[config.mk]
export PLATFORM = asap7
export DESIGN_NAME = logic_gates
export DESIGN_NICKNAME = d
export VERILOG_FILES = /design/src/rtl/logic_gates_pkg.sv /design/src/rtl/logic_gates_gate_slice.sv /design/src/rtl/logic_gates.sv
export SDC_FILE = /design/constraint.sdc
export NUM_CORES = 1
export LEC_CHECK = 0
export ABC_AREA = 1
export BUFFER_PORTS_ARGS = -buffer_cell BUFx2_ASAP7_75t_R
export CORE_ASPECT_RATIO = 0.9
export CORE_MARGIN = 1.5
export CORE_UTILIZATION = 35
export CORNER = BC
export CTS_CLUSTER_SIZE = 14
export DETAILED_ROUTE_END_ITERATION = 12
export MAX_ROUTING_LAYER = M5
export SYNTH_ARGS = -nofsm -noshare
export SYNTH_HDL_FRONTEND = slang
export SYNTH_SLANG_ARGS = --single-unit
[constraint.sdc]
# times in ps, capacitances in fF
create_clock -name clk -period 100 [get_ports clk]
set_input_delay 10 -clock clk [delete_from_list [all_inputs] [get_ports clk]]
set_output_delay 10 -clock clk [all_outputs]
set_load 3 [all_outputs]
[src/rtl/logic_gates_pkg.sv]
`default_nettype none
// ============================================================================
// Module   : logic_gates_pkg
// Brief    : Shared op_sel encoding for the registered bitwise gate block.
// Revision : 1.0
// ============================================================================
package logic_gates_pkg;

    localparam int OP_SEL_W = 3;

    localparam logic [OP_SEL_W-1:0] OP_AND  = 3'd0;
    localparam logic [OP_SEL_W-1:0] OP_OR   = 3'd1;
    localparam logic [OP_SEL_W-1:0] OP_NOT  = 3'd2;
    localparam logic [OP_SEL_W-1:0] OP_NAND = 3'd3;
    localparam logic [OP_SEL_W-1:0] OP_NOR  = 3'd4;
    localparam logic [OP_SEL_W-1:0] OP_XOR  = 3'd5;
    localparam logic [OP_SEL_W-1:0] OP_XNOR = 3'd6;
    localparam logic [OP_SEL_W-1:0] OP_PASS = 3'd7;

endpackage
`default_nettype wire

[src/rtl/logic_gates_gate_slice.sv]
`default_nettype none
// ============================================================================
// Module   : gate_slice
// Brief    : All seven combinational gate values for a single bit position.
// Revision : 1.0
// ============================================================================
module gate_slice (
    input  logic a,
    input  logic b,
    output logic and_bit,
    output logic or_bit,
    output logic not_bit,
    output logic nand_bit,
    output logic nor_bit,
    output logic xor_bit,
    output logic xnor_bit
);

    assign and_bit  = a & b;
    assign or_bit   = a | b;
    assign not_bit  = ~a;
    assign nand_bit = ~(a & b);
    assign nor_bit  = ~(a | b);
    assign xor_bit  = a ^ b;
    assign xnor_bit = ~(a ^ b);

endmodule
`default_nettype wire

[src/rtl/logic_gates.sv]
`default_nettype none
// ============================================================================
// Module   : logic_gates
// Brief    : Registered bitwise gates with op_sel-selected result, 1-cycle latency.
// Revision : 1.0
// ============================================================================
module logic_gates
    import logic_gates_pkg::*;
#(
    parameter int WIDTH = 1
) (
    input  logic                clk,
    input  logic                rst,
    input  logic [WIDTH-1:0]    a,
    input  logic [WIDTH-1:0]    b,
    input  logic                in_valid,
    input  logic [OP_SEL_W-1:0] op_sel,
    output logic [WIDTH-1:0]    and_out,
    output logic [WIDTH-1:0]    or_out,
    output logic [WIDTH-1:0]    not_out,
    output logic [WIDTH-1:0]    nand_out,
    output logic [WIDTH-1:0]    nor_out,
    output logic [WIDTH-1:0]    xor_out,
    output logic [WIDTH-1:0]    xnor_out,
    output logic [WIDTH-1:0]    result,
    output logic                out_valid
);

    logic [WIDTH-1:0] w_and, w_or, w_not, w_nand, w_nor, w_xor, w_xnor;
    logic [WIDTH-1:0] w_result;

    logic [WIDTH-1:0] r_and, r_or, r_not, r_nand, r_nor, r_xor, r_xnor;
    logic [WIDTH-1:0] r_result;
    logic             r_valid;

    for (genvar i = 0; i < WIDTH; i++) begin : g_slice
        gate_slice u_slice (
            .a        (a[i]),
            .b        (b[i]),
            .and_bit  (w_and[i]),
            .or_bit   (w_or[i]),
            .not_bit  (w_not[i]),
            .nand_bit (w_nand[i]),
            .nor_bit  (w_nor[i]),
            .xor_bit  (w_xor[i]),
            .xnor_bit (w_xnor[i])
        );
    end

    always_comb begin
        w_result = a;
        case (op_sel)
            OP_AND:  w_result = w_and;
            OP_OR:   w_result = w_or;
            OP_NOT:  w_result = w_not;
            OP_NAND: w_result = w_nand;
            OP_NOR:  w_result = w_nor;
            OP_XOR:  w_result = w_xor;
            OP_XNOR: w_result = w_xnor;
            OP_PASS: w_result = a;
            default: w_result = a;
        endcase
    end

    // Reset wins over in_valid, so a sample on the reset edge is dropped.
    always_ff @(posedge clk) begin
        if (rst) begin
            r_and    <= '0;
            r_or     <= '0;
            r_not    <= '0;
            r_nand   <= '0;
            r_nor    <= '0;
            r_xor    <= '0;
            r_xnor   <= '0;
            r_result <= '0;
            r_valid  <= 1'b0;
        end else begin
            r_valid <= in_valid;
            if (in_valid) begin
                r_and    <= w_and;
                r_or     <= w_or;
                r_not    <= w_not;
                r_nand   <= w_nand;
                r_nor    <= w_nor;
                r_xor    <= w_xor;
                r_xnor   <= w_xnor;
                r_result <= w_result;
            end
        end
    end

    assign and_out   = r_and;
    assign or_out    = r_or;
    assign not_out   = r_not;
    assign nand_out  = r_nand;
    assign nor_out   = r_nor;
    assign xor_out   = r_xor;
    assign xnor_out  = r_xnor;
    assign result    = r_result;
    assign out_valid = r_valid;

endmodule
`default_nettype wire

After elaboration in Yosys (flattened, before gate mapping)
Cells that the tools add are included.
{"block": "word_totals", "input_bits": 8, "wordCells": 25, "out_inout_bits": 9, "mem_count": 0, "mem_bits_rw": 0, "regBits": 9, "latch_bits": 0, "romBits": 0}
{"block": "op_classes", "n_shift": 0, "muxes": 1, "div": 0, "mul": 0, "n_addsub": 0, "order_cmp": 0, "bitwise_logic": 7, "n_reduce_logical": 1, "n_eq_ne": 7}
{"operator": "3-bit equality test (second input constant)", "count": 4}
{"operator": "1-bit case mux with 8 select lines", "count": 1}
{"operator": "3-bit by 2-bit equality test with 1-bit output (second input constant)", "count": 2}
{"operator": "1-bit NOT", "count": 4}
{"operator": "3-bit by 1-bit equality test with 1-bit output (second input constant)", "count": 1}
{"operator": "3-bit zero test", "count": 1}
{"operator": "1-bit bitwise AND", "count": 1}
{"operator": "1-bit OR", "count": 1}
{"operator": "1-bit bitwise XOR", "count": 1}

Longest topological paths before layout
Gate-level depths: netlist (run 1).
{"block": "depth", "word_depth": 3, "depth_mapped": 7, "mapped_depth_nobuf": 7}

Cells and area by module
From an unflattened synthesis (run 1), not the netlist that was laid out.
{"block": "unflattened", "hier_cells": 66, "area_unflattened_um2": 7.873}
{"module": "logic_gates", "cells_per_inst": 59, "n_inst": 1, "seq_area_each_um2": 2.624, "area_each_um2": 7.013}
{"module": "gate_slice", "cells_per_inst": 7, "n_inst": 1, "seq_area_each_um2": 0.000, "area_each_um2": 0.860}

Least setup slack after synthesis (run 1)
Ideal clock, no wire load.
{"block": "synth_timing", "kind": "input-to-reg", "from": "in a", "to": "reg r_xor (netlist: xor_out)", "setup_ps": 10.1, "arrival_ps": 79.8, "slack_ps": 10.1, "path_buffers": 1, "cell_stages": 5, "t_required_ps": 89.9, "cell_sequence": "BUFx6f > INVx4 > NAND2x1 > AO21x1 > OA211x2"}
{"block": "synth_via", "elab_chain_len": 1}
{"item": "start: declaration", "line": "logic_gates.sv:14", "rtl": "input logic [WIDTH-1:0] a,"}
{"item": "1-bit bitwise XOR", "line": "logic_gates_gate_slice.sv:24", "rtl": "assign xor_bit = a ^ b;"}
{"item": "end signal: assignment", "line": "logic_gates.sv:85", "rtl": "r_xor <= w_xor;"}
{"item": "end: declaration", "line": "logic_gates.sv:32", "rtl": "logic [WIDTH-1:0] r_and, r_or, r_not, r_nand, r_nor, r_xor, r_xnor;"}
No other way between the ends.
A chain may end at the register's enable or synchronous reset.

Final worst setup path (run 1)
{"block": "layout_timing", "from": "reg r_xor (netlist: xor_out)", "to": "out xor_out"}
{"item": "end: declaration", "line": "logic_gates.sv:23", "rtl": "output logic [WIDTH-1:0] xor_out,"}
No word-level cell between the ends.

==> results of run 1 <==
[area by class of cell]
| class | instances | area [um^2] |
|---|---|---|
| fillers | 121 | 8.78 |
| multi-input cells | 33 | 3.51 |
| inverters | 16 | 0.816 |
| clock buffers | 4 | 0.292 |
| repair buffers | 28 | 2.35 |
| flip-flops and latches | 9 | 2.62 |
| well taps | 30 | 0.875 |
[sequential cells by signal (all words and copies together), names as in the netlist]
name       cells
out_valid      1
result         1
xor_out        1
nand_out       1
and_out        1
nor_out        1
xnor_out       1
not_out        1
or_out         1
[critical path, delay by kind of cell (launching register included)]
| kind | cells | cell delay, ps |
|---|---|---|
| flops | 1 | 36 |
| buf+inv | 2 | 25 |
[how the worst max path moves through the flow]
stage,endpoint,depth (start not counted)
global placement,result,8
detailed placement,result,8
floorplan,xor_out,5
CTS,xnor_out,2
finish,xor_out,2
global route,xnor_out,2
[report_power, final]
group | internal, mW | total, mW | switching, mW
clock | 0.0529 | 0.100 | 0.0473
combinational | 0.0461 | 0.0960 | 0.0499
sequential | 0.145 | 0.147 | 0.00228
[cell families after synthesis]
kind of cell	after synthesis	synth area share
and+or+nand+nor	18	0.246
AOI/OAI and AO/OA	14	0.220
buffers and inverters	18	0.144
DFF	9	0.366
xor gates and xnor gates	1	0.0244
[cells in the final DEF, fill, tap and decap left out]
| cell | instances |
|---|---|
| XOR2x1 | 1 |
| INVx1 | 13 |
| AOI21x1 | 7 |
| OA21x2 | 2 |
| OAI21x1 | 1 |
| BUFx2 | 11 |
| AO21x1 | 1 |
| OR2x2 | 2 |
| OA211x2 | 3 |
| INVx3 | 1 |
| NAND3x1 | 1 |
| INVx4 | 2 |
| NOR2x1 | 3 |
| NAND2x1 | 10 |
| NAND2x2 | 2 |
| BUFx3 | 21 |
| DFFHQNx1 | 9 |
[metal layers]
layer | global-route usage | vias to the layer above | wire (um)
M5 | 0.0315 | 0 | 10
M3 | 0.0586 | 23 | 55
M4 | 0.00520 | 10 | 3
M6 | - | 0 | 0
M1 | - | 238 | -
M2 | 0.0637 | 263 | 53
M7 | - | - | 0
[repair_timing]
item | 4_1_cts | 5_1_grt
gates resized for setup | 8 | 1
hold endpoints to repair | 0 | 0
setup endpoints to repair | 8 | 9
setup buffers | 5 | 1
==> results.yml, run 1 <==
global_routing:
  grt_max_degree: 7
  grt_overflow_total: 0
  grt_usage: 0.0419
  grt_pass1_wl_um: 212
  grt_pass1_vias: 559
detailed_routing:
  wl_per_cell_um: 1.02
  ant_nets: 0
  first_pass_iters: 3
  wirelength_um: 122
  drc: 0
  via_per_inst: 4.45
  drt_iter0_markers: 1
  vias: 534
clock_network:
  clk_pin_slew_ps: 13
  cts.path.max_buffers: 2
  cts_hold_buf: 0
  clk_latency_ps: 28
  tritoncts: "built"
  cts_root_buf: "BUFx2"
  numCtsBuffers: 3
  numClockSinks: 9
  cts_htree_levels: 1
placement:
  place.gp.congestion: 0.499
  placed_area_um2: 9.52
  place_ws_ps: -9.75
  detailed_place_hpwl_um: 105
  dpl.cell_count: 110
  io_buffers: 16
die:
  row_count: 15
  die_x_um: 7.77
  initial_core_util: 0.373
  die-height_um: 7.30
  ios: 17
  die_area_um2: 56.7
  core_um2: 19.2
power_and_ir_drop:
  p_per_area_nw_per_um2: 32800
  p_total_mw: 0.343
  leakage_nw: 6.28
  ir_worst_vdd_uv: 8480
timing:
  fin_crit_sh: 0.997
  relSlewSlack: 0.894
  finalHoldViolations: 0
  setup_violations: 0
  finClkSkew_ps: 0
  fin_crit_ps: 99.7
  slew_viol_final: 0
  setup_tns_ps: 0
  rsz0062_at_grt: "yes"
  fmax_mhz: 10000
  worst_slew_pin_slew_ps: 33.8
  whs_ps: 3.04
  worst_slack_ps: 0.278
synth:
  ys_seq_area_frac: 0.366
  syn_avg_cell_area_um2: 0.120
  synth_most_common_cell: "INVx1"
  synth.cell_area_um2: 7.17
  synth_cells: 60
  ys_seq_elements: 9
  synth_top_cell_by_area: "DFFHQNx1"
  synthTopCellsByCount: "INVx1 (13), NAND2x1 (10), DFFHQNx1 (9), AOI21x1 (7)"
  ys_types: 17
  synth_top_cell_area_share: 0.366
  ys.flop_type: "DFFHQNx1"
  yosysWarnings: 1
  async_flop_share: 0
  synth_nets: 68
  yosys-top-cells-area: "DFFHQNx1 (37%), NAND2x1 (12%), AOI21x1 (11%), INVx1 (7.9%), OA211x2 (4.9%)"
worst_hold_path:
  min_to: "nor_out"
  hold_depth: 3
  hp-class: "input pin to register"
  hold_path.startpoint: "rst"
critical_path:
  arrival_ps: 90
  r2r_start: "nand_out"
  critPathMaxFanout: 2
  reg2reg_slack_ps: 19
  critPathLaunchType: "register"
  r2r_end: "nand_out"
  critical_path_class: "register to output port"
  cpPeakStageDelay_ps: 36
  cp_cell_sequence: "INVx1, BUFx3"
  cp-end-kind: "output port"
  worst-endpoint-required_ps: 90
  worstRegToRegCells: 3
  startpoint: "xor_out"
  slowest_stage: "DFFHQNx1"
outcome:
  status: "complete, no violations"
final_layout:
  drive_above_1_share: 0.489
  fin_nets: 99
  final_core_util: 0.544
  design_area_um2: 10.5
  diodes: 0
  syn2layout_area_growth_pct: 45.9
  fin_cells: 120
run:
  drv_cap: 0
No activity file was read; power rests on OpenSTA's default activity.
==> run 2: changes to the inputs <==
GPL_TIMING_DRIVEN = 0   (was unset)
==> run 2 against run 1 <==
  * Design area down 2.1%
  * Clock power about the same
  * Via count shrank 2.8%
  * Die area stayed put
  * First-iteration DRC count increased to 12 times the previous value
  * Worst hold slack improved by 0.84 ps
  * Clock skew stayed put
  * Critical path type unchanged
  * Largest cell class unchanged
  * Highest routed layer unchanged
==> results.yml, run 2 (synthesis results as in run 1) <==
outcome:
  status: "complete, no violations"
final_layout:
  final_common_cell: "BUFx3"
  fin_nets: 96
  diodes: 0
  final_core_util: 0.533
  layout_common_cells: "BUFx3 (16), INVx1 (13), BUFx2 (12)"
  syn2layout_area_growth_pct: 42.9
  drive_above_1_share: 0.471
clock_network:
  numClockSinks: 9
  numCtsBuffers: 3
  cts_root_buf: "BUFx2"
  clk_latency_ps: 28
  tritoncts: "built"
  cts_htree_levels: 1
  cts.path.max_buffers: 2
  clk_pin_slew_ps: 13
timing:
  rsz0062_at_grt: "yes"
  worst_slack_ps: 0.330
  finClkSkew_ps: 0
  relSlewSlack: 0.909
  fmax_mhz: 10000
  fin_crit_ps: 99.7
  setup_tns_ps: 0
  fin_crit_sh: 0.997
  whs_ps: 3.89
  worst_slew_pin_slew_ps: 29.0
  setup_violations: 0
  slew_viol_final: 0
  finalHoldViolations: 0
die:
  die_x_um: 7.77
  row_count: 15
  die_area_um2: 56.7
  core_um2: 19.2
  ios: 17
  die-height_um: 7.30
  initial_core_util: 0.373
power_and_ir_drop:
  clkPwrFrac: 0.295
  power_switching_share: 0.292
  p_per_area_nw_per_um2: 33300
  internal-power_mw: 0.242
  ir_worst_vdd_uv: 7230
  pwr-share-comb: 0.274
  p_switching_mw: 0.0995
  p_total_mw: 0.341
  seq_power_share: 0.431
  leakage_nw: 6.09
critical_path:
  worst-endpoint-required_ps: 90
  r2r_start: "nand_out"
  worstRegToRegCells: 4
  critPathLaunchType: "register"
  cpPeakStageDelay_ps: 36
  cp_cell_sequence: "INVx1, BUFx3"
  r2r_end: "nand_out"
  reg2reg_slack_ps: 8
  cp-end-kind: "output port"
  arrival_ps: 90
  crit_end: "nor_out"
  critical_path_class: "register to output port"
  critPathMaxFanout: 2
  slowest_stage: "DFFHQNx1"
  startpoint: "nor_out"
worst_hold_path:
  hp-class: "input pin to register"
detailed_routing:
  drt_iter0_markers: 12
  wl_m2_um: 53
  wl_m4_um: 3
  drc: 0
  first_pass_iters: 2
  m3_length_um: 52
  wl_per_cell_um: 1.03
  via_per_inst: 4.44
  vias: 519
  ant_nets: 0
  wirelength_um: 121
run:
  drv_cap: 0
global_routing:
  grt_max_degree: 11
  grt_pass1_wl_um: 208
  grt_pass1_vias: 525
  grt_overflow_total: 0
  grt_usage: 0.0382
placement:
  place.gp.congestion: 0.496
  io_buffers: 14
  place_ws_ps: -10.7
  detailed_place_hpwl_um: 96.9
-- run 2: metal layers --
layer | vias to the layer above | part of all wire | GRT usage
M1 | 232 | - | -
M2 | 254 | 0.44 | 0.0664
M3 | 22 | 0.43 | 0.0471
M4 | 11 | 0.025 | 0.00520
M5 | 0 | 0.091 | 0.0269
M6 | 0 | 0 | -
M7 | - | 0 | -
-- run 2: layout make-up --
class,instances,area (um^2)
Clock buffer,4,0.292
Timing Repair Buffer,23,1.91
Sequential cell,9,2.62
Multi-Input combinational cell,33,3.51
Inverter,16,0.816
Buffer,2,0.219
Tap cell,30,0.875
Fill cell,107,9.00
-- run 2: stage by stage --
step                      cells  area (um^2)
after floorplan              60         7.17
after global placement      104         9.07
after detailed placement    104         9.07
after CTS                   114         9.99
after global routing        117         10.2
final                       117         10.2
-- run 2: power groups by stage --
stage               Clock, mW  Sequential (mW)  Combinational, mW
floorplan                   0            0.151             0.0575
global placement            0            0.151             0.0795
detailed placement          0            0.151             0.0798
CTS                     0.102            0.147             0.0902
global route            0.107            0.147             0.0981
finish                  0.101            0.147             0.0935
-- run 2: worst min path at each step --
| stage | endpoint | cells past startpoint | start |
|---|---|---|---|
| 6_report | not_out | 2 | in_valid |
| 3_3_place_gp | result | 2 | rst |
| 5_1_grt | not_out | 2 | in_valid |
| 3_5_place_dp | and_out | 2 | rst |
| 2_1_floorplan | out_valid | 2 | in_valid |
| 4_1_cts | not_out | 2 | in_valid |
-- run 2: what timing repair did --
item,CTS,global route
hold buffers,1,0
setup buffers,5,3
hold endpoints to repair,5,0
cloned,0,0
gates resized for setup,8,0
setup endpoints to repair,8,8
-- run 2: critical path, delay by kind of cell (launching register included) --
| family | cells | cell delay, ps |
|---|---|---|
| DFF | 1 | 36 |
| buffers and inverters | 2 | 25 |
==> run 3: changes to the inputs <==
clock period = 130 ps   (was 100 ps; I/O delays follow)
==> run 3 against run 2 <==
  * Register-to-register slack improved by 53 ps
  * Non-clock buffer count is 8 lower
  * Sequential share of layout area up 2.2 points
  * Critical path depth stayed put
  * Clock power decreased by 23%
  * Total power decreased by 26%
  * Sequential power shrank 23%
  * Largest power group unchanged
==> results.yml, run 3 (synthesis results as in run 1) <==
outcome:
  status: "complete, no violations"
die:
  initial_core_util: 0.373
  die_area_um2: 56.7
  ios: 17
  die-height_um: 7.30
  core_um2: 19.2
  row_count: 15
  die_x_um: 7.77
detailed_routing:
  drt_iter0_markers: 6
  via_per_inst: 4.35
  first_pass_iters: 2
  wl_m4_um: 3
  highest_layer: "M5"
  ant_nets: 0
  wl_m2_um: 51
  drc: 0
  wl_per_cell_um: 1.00
  m3_length_um: 43
  wirelength_um: 109
  vias: 474
final_layout:
  fin_nets: 88
  final_common_cell: "BUFx2"
  diodes: 0
  syn2layout_area_growth_pct: 31.5
  layout_common_cells: "BUFx2 (20), INVx1 (13), NAND2x1 (10)"
  drive_above_1_share: 0.418
  final_core_util: 0.490
  nFillCells: 106
global_routing:
  grt_max_degree: 11
  grt_pass1_vias: 490
  grt_usage: 0.0365
  grt_pass1_wl_um: 196
  grt_overflow_total: 0
critical_path:
  r2r_end: "nand_out"
  worstRegToRegCells: 2
  startpoint: "xnor_out"
  r2r_start: "nand_out"
  reg2reg_slack_ps: 60
  arrival_ps: 92
  critPathLaunchType: "register"
  critical_path_class: "register to output port"
  critPathMaxFanout: 2
  cp-end-kind: "output port"
  worst-endpoint-required_ps: 117
  crit_end: "xnor_out"
timing:
  finalHoldViolations: 0
  worst_slack_ps: 25.1
  fmax_mhz: 9530
  worst_slew_pin_slew_ps: 29.0
  relSlewSlack: 0.909
  fin_crit_ps: 105
  setup_violations: 0
  fin_crit_sh: 0.807
  rsz0062_at_grt: "no"
  whs_ps: 6.64
  setup_tns_ps: 0
  finClkSkew_ps: 0
  slew_viol_final: 0
power_and_ir_drop:
  ir_worst_vdd_uv: 5330
  p_per_area_nw_per_um2: 26700
  p_total_mw: 0.252
  leakage_nw: 5.26
clock_network:
  cts_htree_levels: 1
  tritoncts: "built"
  cts_root_buf: "BUFx2"
  numClockSinks: 9
  clk_pin_slew_ps: 13
  cts.path.max_buffers: 2
  numCtsBuffers: 3
  postCtsSetupBuffers: 0
  clk_latency_ps: 28
placement:
  place.gp.congestion: 0.496
  detailed_place_hpwl_um: 96.9
  place_ws_ps: 16.3
  io_buffers: 14
run:
  drv_cap: 0
worst_hold_path:
  hp-class: "input pin to register"
==> run 3: changes by cell type in the layout (fill, tap and decap cells not counted) <==
cell   delta
BUFx3    -16
BUFx2     +8
==> run 3: final cells by class <==
cell class / count / area [um^2] / area share
multi-input cells: 33 / 3.51 / 0.372
flip-flops and latches: 9 / 2.62 / 0.278
repair buffers: 15 / 1.09 / 0.116
well taps: 30 / 0.875 / 0.0927
inverters: 16 / 0.816 / 0.0866
clock buffers: 4 / 0.292 / 0.0309
plain buffers: 2 / 0.219 / 0.0232
==> run 3: critical path, cell delays in order, from the launching register on <==
cell and delay (ps):
DFFHQNx1 36, INVx1 9, BUFx2 18
==> run 3: repair_timing <==
action | CTS | global route
hold buffers | 1 | 0
hold endpoints to repair | 5 | 0
gates resized for setup | 0 | 0
==> run 3: power by group <==
part / internal [mW] / leakage [nW] / switching, mW
logic: 0.0254 / 3.64 / 0.0359
clock network: 0.0407 / 0.174 / 0.0367
registers: 0.111 / 1.45 / 0.00170
==> run 3: worst min-delay path by stage <==
stage               startpoint        end  slack [ps]  depth (start not counted)
floorplan             in_valid  out_valid          17                          2
global placement           rst     result          29                          2
detailed placement         rst    and_out          29                          2
CTS                   in_valid    not_out           6                          2
global route          in_valid    not_out           6                          2
finish                in_valid    not_out           7                          2
==> run 3: through the flow <==
step / instances / area (um^2)
floorplan: 60 / 7.17
global placement: 104 / 9.07
detailed placement: 104 / 9.07
CTS: 109 / 9.43
global route: 109 / 9.43
finish: 109 / 9.43
==> run 3: routing by layer <==
layer,GRT usage,vias to the layer above
M1,-,216
M2,0.0651,227
M3,0.0425,20
M4,0.00594,11
M5,0.0262,0
M6,-,0
M7,-,-
